## config.mk

```make
export PLATFORM = ihp-sg13g2
export DESIGN_NAME = lcd_char_driver
export DESIGN_NICKNAME = d
export VERILOG_FILES = /design/src/rtl/lcd_char_driver.sv
export SDC_FILE = /design/constraint.sdc
export NUM_CORES = 1
export LEC_CHECK = 0
export ABC_CLOCK_PERIOD_IN_PS = 1650
export CAP_MARGIN = 40
export CORE_ASPECT_RATIO = 1.5
export CORE_MARGIN = 20
export CORE_UTILIZATION = 61
export CTS_CLUSTER_DIAMETER = 30
export DETAILED_ROUTE_END_ITERATION = 16
export DONT_BUFFER_PORTS = 1
export GPL_ROUTABILITY_DRIVEN = 0
export PLACE_DENSITY = 0.8
export SETUP_SLACK_MARGIN = 0.4
export SLEW_MARGIN = 5
export SYNTH_ARGS = -nofsm -noshare
export SYNTH_HDL_FRONTEND = slang
export SYNTH_SLANG_ARGS = --single-unit
export TNS_END_PERCENT = 50
```

## constraint.sdc

```tcl
create_clock -name CLK -period 1.65 [get_ports CLK]
set_clock_uncertainty 0.15 [all_clocks]
set_input_delay 0.2475 -clock CLK [delete_from_list [all_inputs] [get_ports CLK]]
set_output_delay 0.2475 -clock CLK [all_outputs]
set_load 0.01 [all_outputs]
```

## src/rtl/lcd_char_driver.sv

```systemverilog
// HD44780 2x16 character LCD driver: power-up wait, init command sequence, then
// endless line 1 / line 2 refresh with characters fetched from an upstream generator.
module lcd_char_driver #(
    parameter int unsigned POWERUP_CYCLES = 40,
    parameter int unsigned E_WIDTH        = 2,
    parameter int unsigned CMD_GAP        = 4,
    parameter int unsigned CLEAR_GAP      = 80,
    parameter int unsigned LINE_LEN       = 16
) (
    input  logic       CLK,
    input  logic       RESETN,
    input  logic [7:0] CHAR_DATA,
    output logic       CHAR_ENABLE,
    output logic       LCD_E,
    output logic       LCD_RS,
    output logic       LCD_RW,
    output logic [7:0] LCD_DATA,
    output logic       INIT_DONE
);

    localparam int unsigned TW = 16;

    typedef enum logic [1:0] {POWERUP, INIT, SET_ADDR, WRITE_CHAR} state_t;
    typedef enum logic [1:0] {SETUP, PULSE, HOLD, GAP} phase_t;

    state_t          state_q, state_n;
    phase_t          phase_q, phase_n;
    logic [TW-1:0]   tcnt_q, tcnt_n, gap_len;
    logic [1:0]      step_q, step_n;
    logic [5:0]      ccnt_q, ccnt_n;
    logic            line_q, line_n;
    logic [7:0]      data_q, data_n;
    logic            rs_q, rs_n;
    logic            e_q, e_n;
    logic            ce_q, ce_n;
    logic            done_q, done_n;

    function automatic logic [7:0] init_cmd(input logic [1:0] s);
        case (s)
            2'd0:    init_cmd = 8'h38;
            2'd1:    init_cmd = 8'h0C;
            2'd2:    init_cmd = 8'h06;
            default: init_cmd = 8'h01;
        endcase
    endfunction

    always_comb begin
        state_n = state_q;
        phase_n = phase_q;
        tcnt_n  = tcnt_q;
        step_n  = step_q;
        ccnt_n  = ccnt_q;
        line_n  = line_q;
        data_n  = data_q;
        rs_n    = rs_q;
        done_n  = done_q;
        e_n     = 1'b0;
        ce_n    = 1'b0;
        gap_len = (state_q == INIT && step_q == 2'd3) ? TW'(CLEAR_GAP) : TW'(CMD_GAP);

        if (state_q == POWERUP) begin
            if (tcnt_q == TW'(POWERUP_CYCLES)) begin
                state_n = INIT;
                phase_n = SETUP;
                tcnt_n  = '0;
                step_n  = 2'd0;
                data_n  = init_cmd(2'd0);
                rs_n    = 1'b0;
            end else begin
                tcnt_n = tcnt_q + 16'd1;
            end
        end else begin
            case (phase_q)
                SETUP: begin
                    phase_n = PULSE;
                    tcnt_n  = 16'd1;
                    e_n     = 1'b1;
                    ce_n    = (state_q == WRITE_CHAR);
                end
                PULSE: begin
                    if (tcnt_q == TW'(E_WIDTH)) begin
                        phase_n = HOLD;
                    end else begin
                        tcnt_n = tcnt_q + 16'd1;
                        e_n    = 1'b1;
                    end
                end
                HOLD: begin
                    phase_n = GAP;
                    tcnt_n  = 16'd1;
                end
                default: begin
                    if (tcnt_q == gap_len) begin
                        // Gap end is where the next write's RS/DATA are chosen and latched.
                        phase_n = SETUP;
                        tcnt_n  = '0;
                        case (state_q)
                            INIT: begin
                                if (step_q == 2'd3) begin
                                    state_n = SET_ADDR;
                                    data_n  = 8'h80;
                                    rs_n    = 1'b0;
                                    done_n  = 1'b1;
                                    ccnt_n  = '0;
                                end else begin
                                    step_n = step_q + 2'd1;
                                    data_n = init_cmd(step_q + 2'd1);
                                end
                            end
                            SET_ADDR: begin
                                state_n = WRITE_CHAR;
                                ccnt_n  = '0;
                                data_n  = CHAR_DATA;
                                rs_n    = 1'b1;
                            end
                            WRITE_CHAR: begin
                                if (ccnt_q == 6'(LINE_LEN - 1)) begin
                                    state_n = SET_ADDR;
                                    line_n  = ~line_q;
                                    data_n  = line_q ? 8'h80 : 8'hC0;
                                    rs_n    = 1'b0;
                                    ccnt_n  = '0;
                                end else begin
                                    ccnt_n = ccnt_q + 6'd1;
                                    data_n = CHAR_DATA;
                                end
                            end
                            default: ;
                        endcase
                    end else begin
                        tcnt_n = tcnt_q + 16'd1;
                    end
                end
            endcase
        end
    end

    always_ff @(posedge CLK or negedge RESETN) begin
        if (!RESETN) begin
            state_q <= POWERUP;
            phase_q <= SETUP;
            tcnt_q  <= '0;
            step_q  <= '0;
            ccnt_q  <= '0;
            line_q  <= 1'b0;
            data_q  <= '0;
            rs_q    <= 1'b0;
            e_q     <= 1'b0;
            ce_q    <= 1'b0;
            done_q  <= 1'b0;
        end else begin
            state_q <= state_n;
            phase_q <= phase_n;
            tcnt_q  <= tcnt_n;
            step_q  <= step_n;
            ccnt_q  <= ccnt_n;
            line_q  <= line_n;
            data_q  <= data_n;
            rs_q    <= rs_n;
            e_q     <= e_n;
            ce_q    <= ce_n;
            done_q  <= done_n;
        end
    end

    assign CHAR_ENABLE = ce_q;
    assign LCD_E       = e_q;
    assign LCD_RS      = rs_q;
    assign LCD_RW      = 1'b0;
    assign LCD_DATA    = data_q;
    assign INIT_DONE   = done_q;

endmodule
```

**Word-level counts from Yosys, hierarchy flattened**

Index checks and enable logic that the tools add are counted.

- Add/sub/neg operators: 3
- Eq/ne operators: 20
- Mux-type cells: 47
- Bitwise gates (word level): 3
- Reduce and logical (&&, ||, !) cells: 18

Operators by type and width:

| kind | count |
|---|---|
| 16-bit 2-to-1 mux | 4 |
| 8-bit 2-to-1 mux | 6 |
| 6-bit one-hot mux with 3 select lines | 2 |
| 16-bit one-hot mux with 2 select lines | 1 |
| 2-bit 2-to-1 mux | 15 |
| 8-bit one-hot mux with 3 select lines | 1 |
| 5-bit AND reduction | 4 |
| 16-bit by 1-bit adder with 16-bit output (second input constant) | 1 |
| 16-bit by 2-bit equality test with 1-bit output (second input constant) | 1 |
| 16-bit by 6-bit equality test with 1-bit output (second input constant) | 1 |
| 16-bit by 7-bit equality test with 1-bit output | 1 |
| 7-bit 2-to-1 mux | 2 |
| 6-bit 2-to-1 mux | 2 |
| 2-bit one-hot mux with 3 select lines | 2 |
| 2-bit equality test (second input constant) | 5 |
| 1-bit 2-to-1 mux | 10 |
| 6-bit by 1-bit adder with 6-bit output (second input constant) | 1 |
| 2-bit by 1-bit equality test with 1-bit output (second input constant) | 3 |
| 6-bit by 4-bit equality test with 1-bit output (second input constant) | 1 |
| 2-bit logical NOT | 3 |
| 2-bit by 1-bit inequality test with 1-bit output (second input constant) | 3 |
| 3-bit inequality test (second input constant) | 2 |
| 6-bit AND reduction | 1 |
| 5-bit nonzero test | 1 |
| 15 further kinds | 18 |

- Flip-flop bits (word level): 41
- Input bits: 10
- Output and inout port bits: 13
- Word-level logic and storage cells: 102

**Logic depth before layout (Yosys ltp)**

Gate-level depths: netlist of run 1.

- Word-level depth: 8
- Depth in mapped cells: 7

**Worst setup path after synthesis of run 1**

Ideal clock, no wire load.

- Path type: register to register
- Start point: register tcnt_q[0]
- End point: register ccnt_q[1]
- Library setup time: 0.126 ns
- Data arrival time: 1.167 ns
- Required time: 1.374 ns
- Setup slack: 0.206 ns
- Cell stages (with the launch flop): 8
- Path buffers: 1
- Period minus slack after synthesis: 1.444 ns
- Cell sequence: dfrbpq_1 nor4_2 nand3_1 nor4_2 nand4_1 buf_4 o21ai_1 nand3_1

- Cells in the longest elaborated chain, start to end: 2

Ends and longest elaborated chain:

| item | line | source |
|---|---|---|
| from (decl) | 28 | `logic [TW-1:0] tcnt_q, tcnt_n, gap_len;` |
| from (signal assigned) | 154 | `tcnt_q <= tcnt_n;` |
| 16-bit by 7-bit equality test with 1-bit output | 93 | `if (tcnt_q == gap_len) begin` |
| 5-bit AND reduction (no line) | n/a |  |
| to (signal assigned) | 156 | `ccnt_q <= ccnt_n;` |
| to (decl) | 30 | `logic [5:0] ccnt_q, ccnt_n;` |

No other way between the ends.
A chain may end at the register's enable or synchronous reset.

**Final worst setup path of run 1**

- Start point: register tcnt_q[9]
- End point: register ccnt_q[5]

The elaborated chain is that of the path after synthesis.

==> metrics.yaml, run 1 <==
tns_ns: 0
start_util_pct: 63.4
ir_drop_mv: 3.31
route.metal3.wl_um: 2520
rr_startpoint: "tcnt_q[9]$_DFFE_PN0P_"
slew_headroom_pct: 86.4
clock_path_buffers: 2
diodes: 0
syn_inst: 233
critPathKind: "register to register"
drv_fanout: 1
required_ns: 1.60
hold_path_startpoint: "CHAR_DATA[1]"
grt_max_degree: 42
synth.most_common_cell: "dfrbpq_1"
track_usage_pct: 6.79
port_buffers: 0
area_growth_pct: 16.4
synth_cell_types: 31
holdPathStages: 3
crit_path_end_kind: "register"
yosysWarnings: 1
leakagePower_nw: 125
syn_nets: 243
drive_gt1_share_pct: 17.0
synth_area_leaders: "dfrbpq_1 (52%), nor2_1 (5.6%), nand3_1 (4.5%)"
r2r-end: "ccnt_q[5]$_DFFE_PN0P_"
die-height_um: 137
rsz0062_at_grt: "yes"
setup_viol: 0
drv_slew: 0
tightest_slew_ns: 0.342
drt-initial-drc-count: 129
antenna_found_initial: 0
core_area_um2: 6080
cts_tree: "done"
cts-root-buf: "buf_4"
nWellTaps: 0
syn_avg_cell_area_um2: 16.5
wl_per_cell_um: 24.2
drc: 0
clock_latency_ns: 0.23
die_area_um2: 14400
clk_pin_slew_worst_paths_ns: 0.04
cts_buffers: 9
rows: 25
violations: "max-fanout violations"
first_pass_iters: 4
reg2reg_depth: 8
hpwl_um: 4720
ys_ff_latch: 41
regToRegSetupSlack_ns: 0.19
grt_pass1_wl_um: 10600
hold_path_end: "LCD_DATA[1]$_DFFE_PN0P_"
drt_wl_total_um: 7000
dr_total_vias: 1848
synth_ff_type: "dfrbpq_1"
min_period_ns: 1.46
gr-total-overflow: 0
final_util_pct: 73.9
status: "complete, but fails checks"
cp-start-kind: "register"
route.metal4.wl_um: 271
arrival_ns: 1.41
final-hold-violation-count: 0
netlist_top_cells_count: "dfrbpq_1 (41), nor2_1 (30), nand2_1 (19), nand3_1 (19), nor3_1 (15)"
die_x_um: 105
drv_cap: 0
path_max_fanout: 6
top_level_ports: 23
clock.fmax_mhz: 687
ys_seq_area_share_pct: 52.1
ant_nets: 0
pwr_density_cell_nw_per_um2: 399
yosys.area.top_type_share_pct: 52.1
vias_per_cell: 6.39
hold_path_class: "input pin to register"
synth_largest_area_cell: "dfrbpq_1"
grt_pass1_vias: 1669
metal2Wirelength_um: 4200
cts_sinks: 41
htree_levels: 3
fin_nets: 294
fin_crit_sh_pct: 88.3
syn_area_um2: 3860
[worst max-delay path by stage]
| stage | start | endpoint | depth (start not counted) |
|---|---|---|---|
| floorplan | tcnt_q[12]$_DFFE_PN0P_ | ccnt_q[1]$_DFFE_PN0P_ | 7 |
| global placement | tcnt_q[12]$_DFFE_PN0P_ | LCD_DATA[1]$_DFFE_PN0P_ | 8 |
| detailed placement | tcnt_q[12]$_DFFE_PN0P_ | ccnt_q[2]$_DFFE_PN0P_ | 7 |
| CTS | tcnt_q[0]$_DFFE_PN0P_ | ccnt_q[5]$_DFFE_PN0P_ | 8 |
| global route | tcnt_q[4]$_DFFE_PN0P_ | LCD_RS$_DFFE_PN0P_ | 7 |
| finish | tcnt_q[9]$_DFFE_PN0P_ | ccnt_q[5]$_DFFE_PN0P_ | 8 |
[per-layer routing]
layer | vias to the layer above | track usage, % | part of all wire, %
Metal3 | 51 | 8.10 | 36
Metal5 | - | 0 | 0
Metal4 | 0 | 0 | 3.9
Metal1 | 945 | - | -
Metal2 | 852 | 20.6 | 60
[report_power, final]
| group | internal [mW] | total, mW | switching [mW] |
|---|---|---|---|
| sequential | 1.33 | 1.33 | 0 |
| clock | 0.213 | 0.441 | 0.228 |
| combinational | 0.00767 | 0.0211 | 0.0134 |
| total | 1.55 | 1.79 | 0.242 |
[cell type report]
| type | count | area (um^2) |
|---|---|---|
| Multi-Input combinational cell | 169 | 1750 |
| Inverter | 13 | 70.8 |
| Sequential cell | 41 | 2020 |
| Clock inverter | 7 | 38.1 |
| Tie cell | 1 | 7.26 |
| Fill cell | 268 | 1590 |
| Clock buffer | 9 | 131 |
| Timing Repair Buffer | 49 | 472 |
[sequential cells by signal (all words and copies together) (netlist names)]
register / flops
LCD_DATA: 8
step_q: 2
phase_q: 2
LCD_RS: 1
tcnt_q: 16
line_q: 1
INIT_DONE: 1
ccnt_q: 6
CHAR_ENABLE: 1
state_q: 2
LCD_E: 1
[metrics by stage]
step           worst slack (ns)  cells  hold slack (ns)  area [um^2]  power, mW
2_1_floorplan             0.225    233            0.112         3890       1.35
3_3_place_gp              0.112    236            0.122         3880       1.35
3_5_place_dp             0.0952    236            0.127         3880       1.35
4_1_cts                   0.199    278          -0.0305         4340       1.78
5_1_grt                  0.0954    289           0.0563         4490       1.84
6_report                  0.194    289           0.0731         4490       1.79
[critical path, cell delays in order, from the launching register on]
cell      delay [ns]
dfrbpq_2        0.20
nor4_2          0.17
nand3_1         0.12
nor4_2          0.17
nand4_1         0.15
buf_4           0.12
buf_8           0.08
o21ai_1         0.09
nand3_1         0.08
[placed cells by master (no fill, tap or decap), types with 5 or more instances in the layout]
cell type / netlist / layout
a21o_1: 5 / 5
a21oi_1: 9 / 8
a22oi_1: 5 / 5
and2_1: 7 / 5
buf_1: 6 / 35
buf_2: 2 / 7
buf_4: 1 / 11
dfrbpq_1: 41 / 33
dfrbpq_2: 0 / 8
inv_1: 13 / 20
nand2_1: 19 / 18
nand3_1: 19 / 19
nand4_1: 5 / 5
nor2_1: 30 / 27
nor3_1: 15 / 12
o21ai_1: 13 / 13
xnor2_1: 6 / 6
xor2_1: 10 / 10
[logic make-up after synthesis]
| family | Yosys count | synth area share [%] |
|---|---|---|
| compound gates | 35 | 9.36 |
| flops | 41 | 52.1 |
| xor+xnor | 16 | 6.02 |
| mux | 3 | 1.41 |
| other cells | 1 | 0.188 |
| buf+inv | 22 | 3.81 |
| simple gates | 115 | 27.1 |
[timing repair]
item | 4_1_cts | 5_1_grt
setup endpoints to repair | 38 | 40
hold endpoints to repair | 43 | 41
gates resized for setup | 20 | 8
hold buffers | 2 | 1
setup buffers | 24 | 10
pin swaps | 13 | 12
(Power assumes the default switching activity.)
==> inputs of run 2 (changes only) <==
--- a/config.mk
+++ b/config.mk
@@ -5,7 +5,7 @@
 export SDC_FILE = /design/constraint.sdc
 export NUM_CORES = 1
 export LEC_CHECK = 0
-export ABC_CLOCK_PERIOD_IN_PS = 1650
+export ABC_CLOCK_PERIOD_IN_PS = 1400
 export CAP_MARGIN = 40
 export CORE_ASPECT_RATIO = 1.5
 export CORE_MARGIN = 20
@@ -16,7 +16,6 @@
 export GPL_ROUTABILITY_DRIVEN = 0
 export PLACE_DENSITY = 0.8
 export SETUP_SLACK_MARGIN = 0.4
-export SLEW_MARGIN = 5
 export SYNTH_ARGS = -nofsm -noshare
 export SYNTH_HDL_FRONTEND = slang
 export SYNTH_SLANG_ARGS = --single-unit
==> constraint.sdc (replaced) <==
create_clock -name CLK -period 1.4 [get_ports CLK]
set_clock_uncertainty 0.15 [all_clocks]
set_input_delay 0.21 -clock CLK [delete_from_list [all_inputs] [get_ports CLK]]
set_output_delay 0.21 -clock CLK [all_outputs]
set_load 0.01 [all_outputs]
==> run 2 against run 1 <==
The flow finishes with violations (negative hold slack, negative setup slack). Clock power increased by 20%. First-iteration DRC count decreased by 0.78%. Sequential share of layout area decreased by 1.3 points. Routed wire length increased by 2.6%. Global-route usage increased by 0.49 points.
==> metrics.yaml, run 2 (same netlist as run 1, synthesis figures left out) <==
status: "complete, but fails checks"
violations: "negative hold slack, negative setup slack"
start_util_pct: 63.4
antenna_found_initial: 0
drc: 0
clock_path_buffers: 2
multi_input_area_um2: 1780
arrival_ns: 1.50
vias_per_cell: 6.21
layout_setup_ws_ns: -0.129
cts_tree: "done"
ant_nets: 0
p_total_mw: 2.10
pwr_density_cell_nw_per_um2: 455
port_buffers: 0
r2r-end: "LCD_DATA[5]$_DFFE_PN0P_"
stdcell_area_um2: 4610
place_area_um2: 4200
place_inst: 275
die-height_um: 137
regToRegSetupSlack_ns: -0.13
slew_headroom_pct: 87.4
core_area_um2: 6080
rr_startpoint: "tcnt_q[9]$_DFFE_PN0P_"
drive_gt1_share_pct: 17.9
drt_wl_total_um: 7180
path_cells: "nor4_2 -> nand3_1 -> nor4_2 -> nand4_1 -> buf_4 -> buf_2 -> buf_2 -> a21oi_2 -> nor2_1"
path_max_fanout: 7
diodes: 0
drv_cap: 0
first_pass_iters: 4
fin_cells: 302
rsz0062_at_grt: "yes"
wl_per_cell_um: 23.8
grt_max_degree: 42
drv_fanout: 0
cp-start-kind: "register"
worst-path-stages: 9
holdWs_ns: -0.0705
seq_area_um2: 2020
crit_start: "tcnt_q[9]$_DFFE_PN0P_"
drt-initial-drc-count: 128
reg2reg_depth: 9
die_x_um: 105
dr_total_vias: 1876
grt_pass1_vias: 1828
leakagePower_nw: 117
largest_reg_flops: 16
tightest_slew_ns: 0.317
htree_levels: 3
hold_path_class: "input pin to asynchronous set/reset pin"
setup_viol: 28
final_common_cell: "buf_1"
gr-total-overflow: 0
crit_path_end_kind: "register"
critPathBufInv: 3
tns_ns: -2.37
endpoint: "LCD_DATA[5]$_DFFE_PN0P_"
fill_cells: 270
drv_slew: 0
final_cell_mix: "buf_1 (46), dfrbpq_1 (36), nor2_1 (23)"
min_period_ns: 1.53
cpMaxStageDelayCell: "nor4_2"
ir_drop_mv: 4.42
grt_pass1_wl_um: 11500
cts_buffers: 9
nWellTaps: 0
final-hold-violation-count: 41
slowest_delay_ns: 0.23
place_ws_ns: -0.107
cts-root-buf: "buf_4"
rows: 25
clock.fmax_mhz: 654
fin_crit_sh_pct: 109
top_level_ports: 23
critPathKind: "register to register"
required_ns: 1.37
cts_hold_buf: 2
hpwl_um: 5290
fin_nets: 307
track_usage_pct: 7.27
cts_sinks: 41
path_delay_family: "simple AND/OR/NAND/NOR gates"
area_growth_pct: 19.7
regMostFlops: "tcnt_q"
clk_pin_slew_worst_paths_ns: 0.05
final_util_pct: 75.9
die_area_um2: 14400
clock_latency_ns: 0.23
## run 2: repair_timing
item	in CTS	in global routing
gates resized for setup	20	10
pin swaps	25	20
hold endpoints to repair	43	41
setup buffers	3	6
endpoints found under the setup margin	41	41
## run 2: final cells by class
type                    instances  area share, %
inverters                      13           1.53
repair buffers                 62           12.4
tie cells                       1          0.157
flip-flops and latches         41           43.7
clock buffers                   9           2.83
clock inverters                 7          0.826
multi-input cells             169           38.5
## run 2: layer usage
metal	vias up	wire length, um	track usage [%]
Metal5	-	0	0
Metal4	0	203	0
Metal3	50	2590	9.35
Metal2	858	4380	21.2
Metal1	968	-	-
## run 2: where the power goes
part           switching [mW]  internal (mW)  total [mW]
Clock                   0.277          0.251       0.528
Sequential                  0           1.56        1.56
Combinational         0.00217        0.00342     0.00563
Total                   0.279           1.82        2.10
## run 2: how the worst min path moves through the flow
stage	slack, ns	end	cells after the start	from
after global placement	0.12	line_q$_DFFE_PN0P_	1	line_q$_DFFE_PN0P_
after global routing	-0.08	LCD_DATA[2]$_DFFE_PN0P_	0	RESETN
after floorplan	0.11	line_q$_DFFE_PN0P_	1	line_q$_DFFE_PN0P_
final	-0.07	LCD_DATA[5]$_DFFE_PN0P_	0	RESETN
after CTS	-0.07	LCD_DATA[5]$_DFFE_PN0P_	0	RESETN
after detailed placement	0.14	line_q$_DFFE_PN0P_	1	line_q$_DFFE_PN0P_
==> inputs of run 3 (changes only) <==
--- a/config.mk
+++ b/config.mk
@@ -15,7 +15,6 @@
 export DONT_BUFFER_PORTS = 1
 export GPL_ROUTABILITY_DRIVEN = 0
 export PLACE_DENSITY = 0.8
-export SETUP_SLACK_MARGIN = 0.4
 export SYNTH_ARGS = -nofsm -noshare
 export SYNTH_HDL_FRONTEND = slang
 export SYNTH_SLANG_ARGS = --single-unit
==> run 3 against run 2 <==
The run ends with max-fanout violations, negative setup slack unresolved. Fmax rose by 0.43%. Worst setup slack gained 0.0066 ns. Sequential power hardly changed. Sequential cell count unchanged. Cell count shrank 0.99%. Critical endpoint is now LCD_RS$_DFFE_PN0P_.
==> metrics.yaml, run 3 (same netlist as run 1, synthesis figures left out) <==
status: "complete, but fails checks"
violations: "max-fanout violations, negative setup slack"
fill_cells: 265
path_delay_family: "simple AND/OR/NAND/NOR gates"
rr_startpoint: "tcnt_q[12]$_DFFE_PN0P_"
path_cells: "nor4_2 -> nand3_1 -> nor4_2 -> nand4_1 -> buf_4 -> a221oi_1 -> o21ai_1"
fin_nets: 304
min_period_ns: 1.52
cpMostUsedCell: "nor4_2"
die-height_um: 137
critPathBufInv: 1
setup_viol: 23
drc: 0
drt_wl_total_um: 7350
required_ns: 1.36
drv_fanout: 1
crit_path_end_kind: "register"
port_buffers: 0
pwr_density_cell_nw_per_um2: 460
regToRegSetupSlack_ns: -0.12
gr-total-overflow: 0
leakagePower_nw: 120
layout_setup_ws_ns: -0.123
area_growth_pct: 19.1
nWellTaps: 0
cts-root-buf: "buf_4"
top_level_ports: 23
htree_levels: 3
cts_tree: "done"
slew_headroom_pct: 87.2
clock_path_buffers: 2
ir_drop_mv: 3.85
largest_reg_flops: 16
core_area_um2: 6080
drive_gt1_share_pct: 16.4
metal2Wirelength_um: 4410
grt_max_degree: 42
antenna_found_initial: 0
route.metal4.wl_um: 371
final_common_cell: "buf_1"
track_usage_pct: 7.08
p_total_mw: 2.11
rows: 25
place_inst: 273
grt_pass1_vias: 1795
clock_latency_ns: 0.23
vias_per_cell: 6.39
clk_pin_slew_worst_paths_ns: 0.05
start_util_pct: 63.4
seq_area_um2: 2020
dr_total_vias: 1910
critPathKind: "register to register"
drv_cap: 0
reg2reg_depth: 7
cts_buffers: 9
rsz0062_at_grt: "yes"
r2r-end: "LCD_RS$_DFFE_PN0P_"
cpMaxStageDelayCell: "dfrbpq_2"
holdWs_ns: 0.0223
first_pass_iters: 4
final-hold-violation-count: 0
final_util_pct: 75.6
path_max_fanout: 8
clock.fmax_mhz: 657
drt-initial-drc-count: 174
ant_nets: 0
grt_pass1_wl_um: 11200
place_area_um2: 4180
die_area_um2: 14400
route.metal3.wl_um: 2560
hold_path_startpoint: "CHAR_DATA[7]"
stdcell_area_um2: 4590
fin_crit_sh_pct: 109
hold_path_end: "LCD_DATA[7]$_DFFE_PN0P_"
holdPathStages: 3
arrival_ns: 1.48
tightest_slew_ns: 0.320
hpwl_um: 5200
multi_input_area_um2: 1750
cp-start-kind: "register"
cts_sinks: 41
diodes: 0
die_x_um: 105
final_cell_mix: "buf_1 (43), dfrbpq_1 (37), nor2_1 (26)"
hold_path_class: "input pin to register"
regMostFlops: "tcnt_q"
wl_per_cell_um: 24.6
fin_cells: 299
slowest_delay_ns: 0.19
drv_slew: 0
-- run 3: cell types whose count changed in the layout (fill, tap and decap cells not counted), moves of 2 or more --
cell,change
nand2_2,-2
nor3_2,-2
nand2_1,+2
buf_1,-3
nor2_1,+3
nor3_1,+2
nor2_2,-3
-- run 3: worst max path at each step --
stage                            end  depth (start not counted)                    from
2_1_floorplan  ccnt_q[1]$_DFFE_PN0P_                          7  tcnt_q[12]$_DFFE_PN0P_
3_3_place_gp   ccnt_q[2]$_DFFE_PN0P_                          7  tcnt_q[12]$_DFFE_PN0P_
3_5_place_dp   ccnt_q[0]$_DFFE_PN0P_                          8  tcnt_q[12]$_DFFE_PN0P_
4_1_cts        ccnt_q[0]$_DFFE_PN0P_                          8  tcnt_q[12]$_DFFE_PN0P_
5_1_grt           LCD_RS$_DFFE_PN0P_                          9  tcnt_q[15]$_DFFE_PN0P_
6_report          LCD_RS$_DFFE_PN0P_                          7  tcnt_q[12]$_DFFE_PN0P_
-- run 3: final cells by class --
class / instances / area share, %
tie cells: 1 / 0.158
clock buffers: 9 / 2.84
inverters: 13 / 1.58
repair buffers: 59 / 12.6
multi-input cells: 169 / 38.1
flip-flops and latches: 41 / 43.9
clock inverters: 7 / 0.830
-- run 3: report_power, final --
group | switching [mW] | internal [mW] | total (mW)
combinational | 0.0167 | 0.00906 | 0.0258
clock | 0.273 | 0.251 | 0.524
sequential | 0 | 1.56 | 1.56
total | 0.290 | 1.82 | 2.11
-- run 3: tightest hold or removal path, cell delays in order --
cell and delay (ns):
nor2b_1 0.05, nor3_1 0.04, a21o_1 0.07
-- run 3: layer usage --
layer	global-route usage, %	up-vias
Metal1	-	964
Metal2	20.7	868
Metal3	8.99	76
Metal4	0.0333	2
Metal5	0	-
-- run 3: through the flow --
step	TNS [ns]	worst slack, ns
after floorplan	-0.132	-0.0287
after global placement	-0.915	-0.0635
after detailed placement	-1.55	-0.121
after CTS	-0.725	-0.0580
after global routing	-3.37	-0.202
final	-1.14	-0.123
-- run 3: timing repair --
action / CTS / global route
setup endpoints to repair: 30 / 34
cloned: 0 / 0
endpoints found under the hold margin: 43 / 41
pin swaps: 13 / 17
setup buffers: 2 / 5
hold buffers: 2 / 1
gates resized for setup: 8 / 18
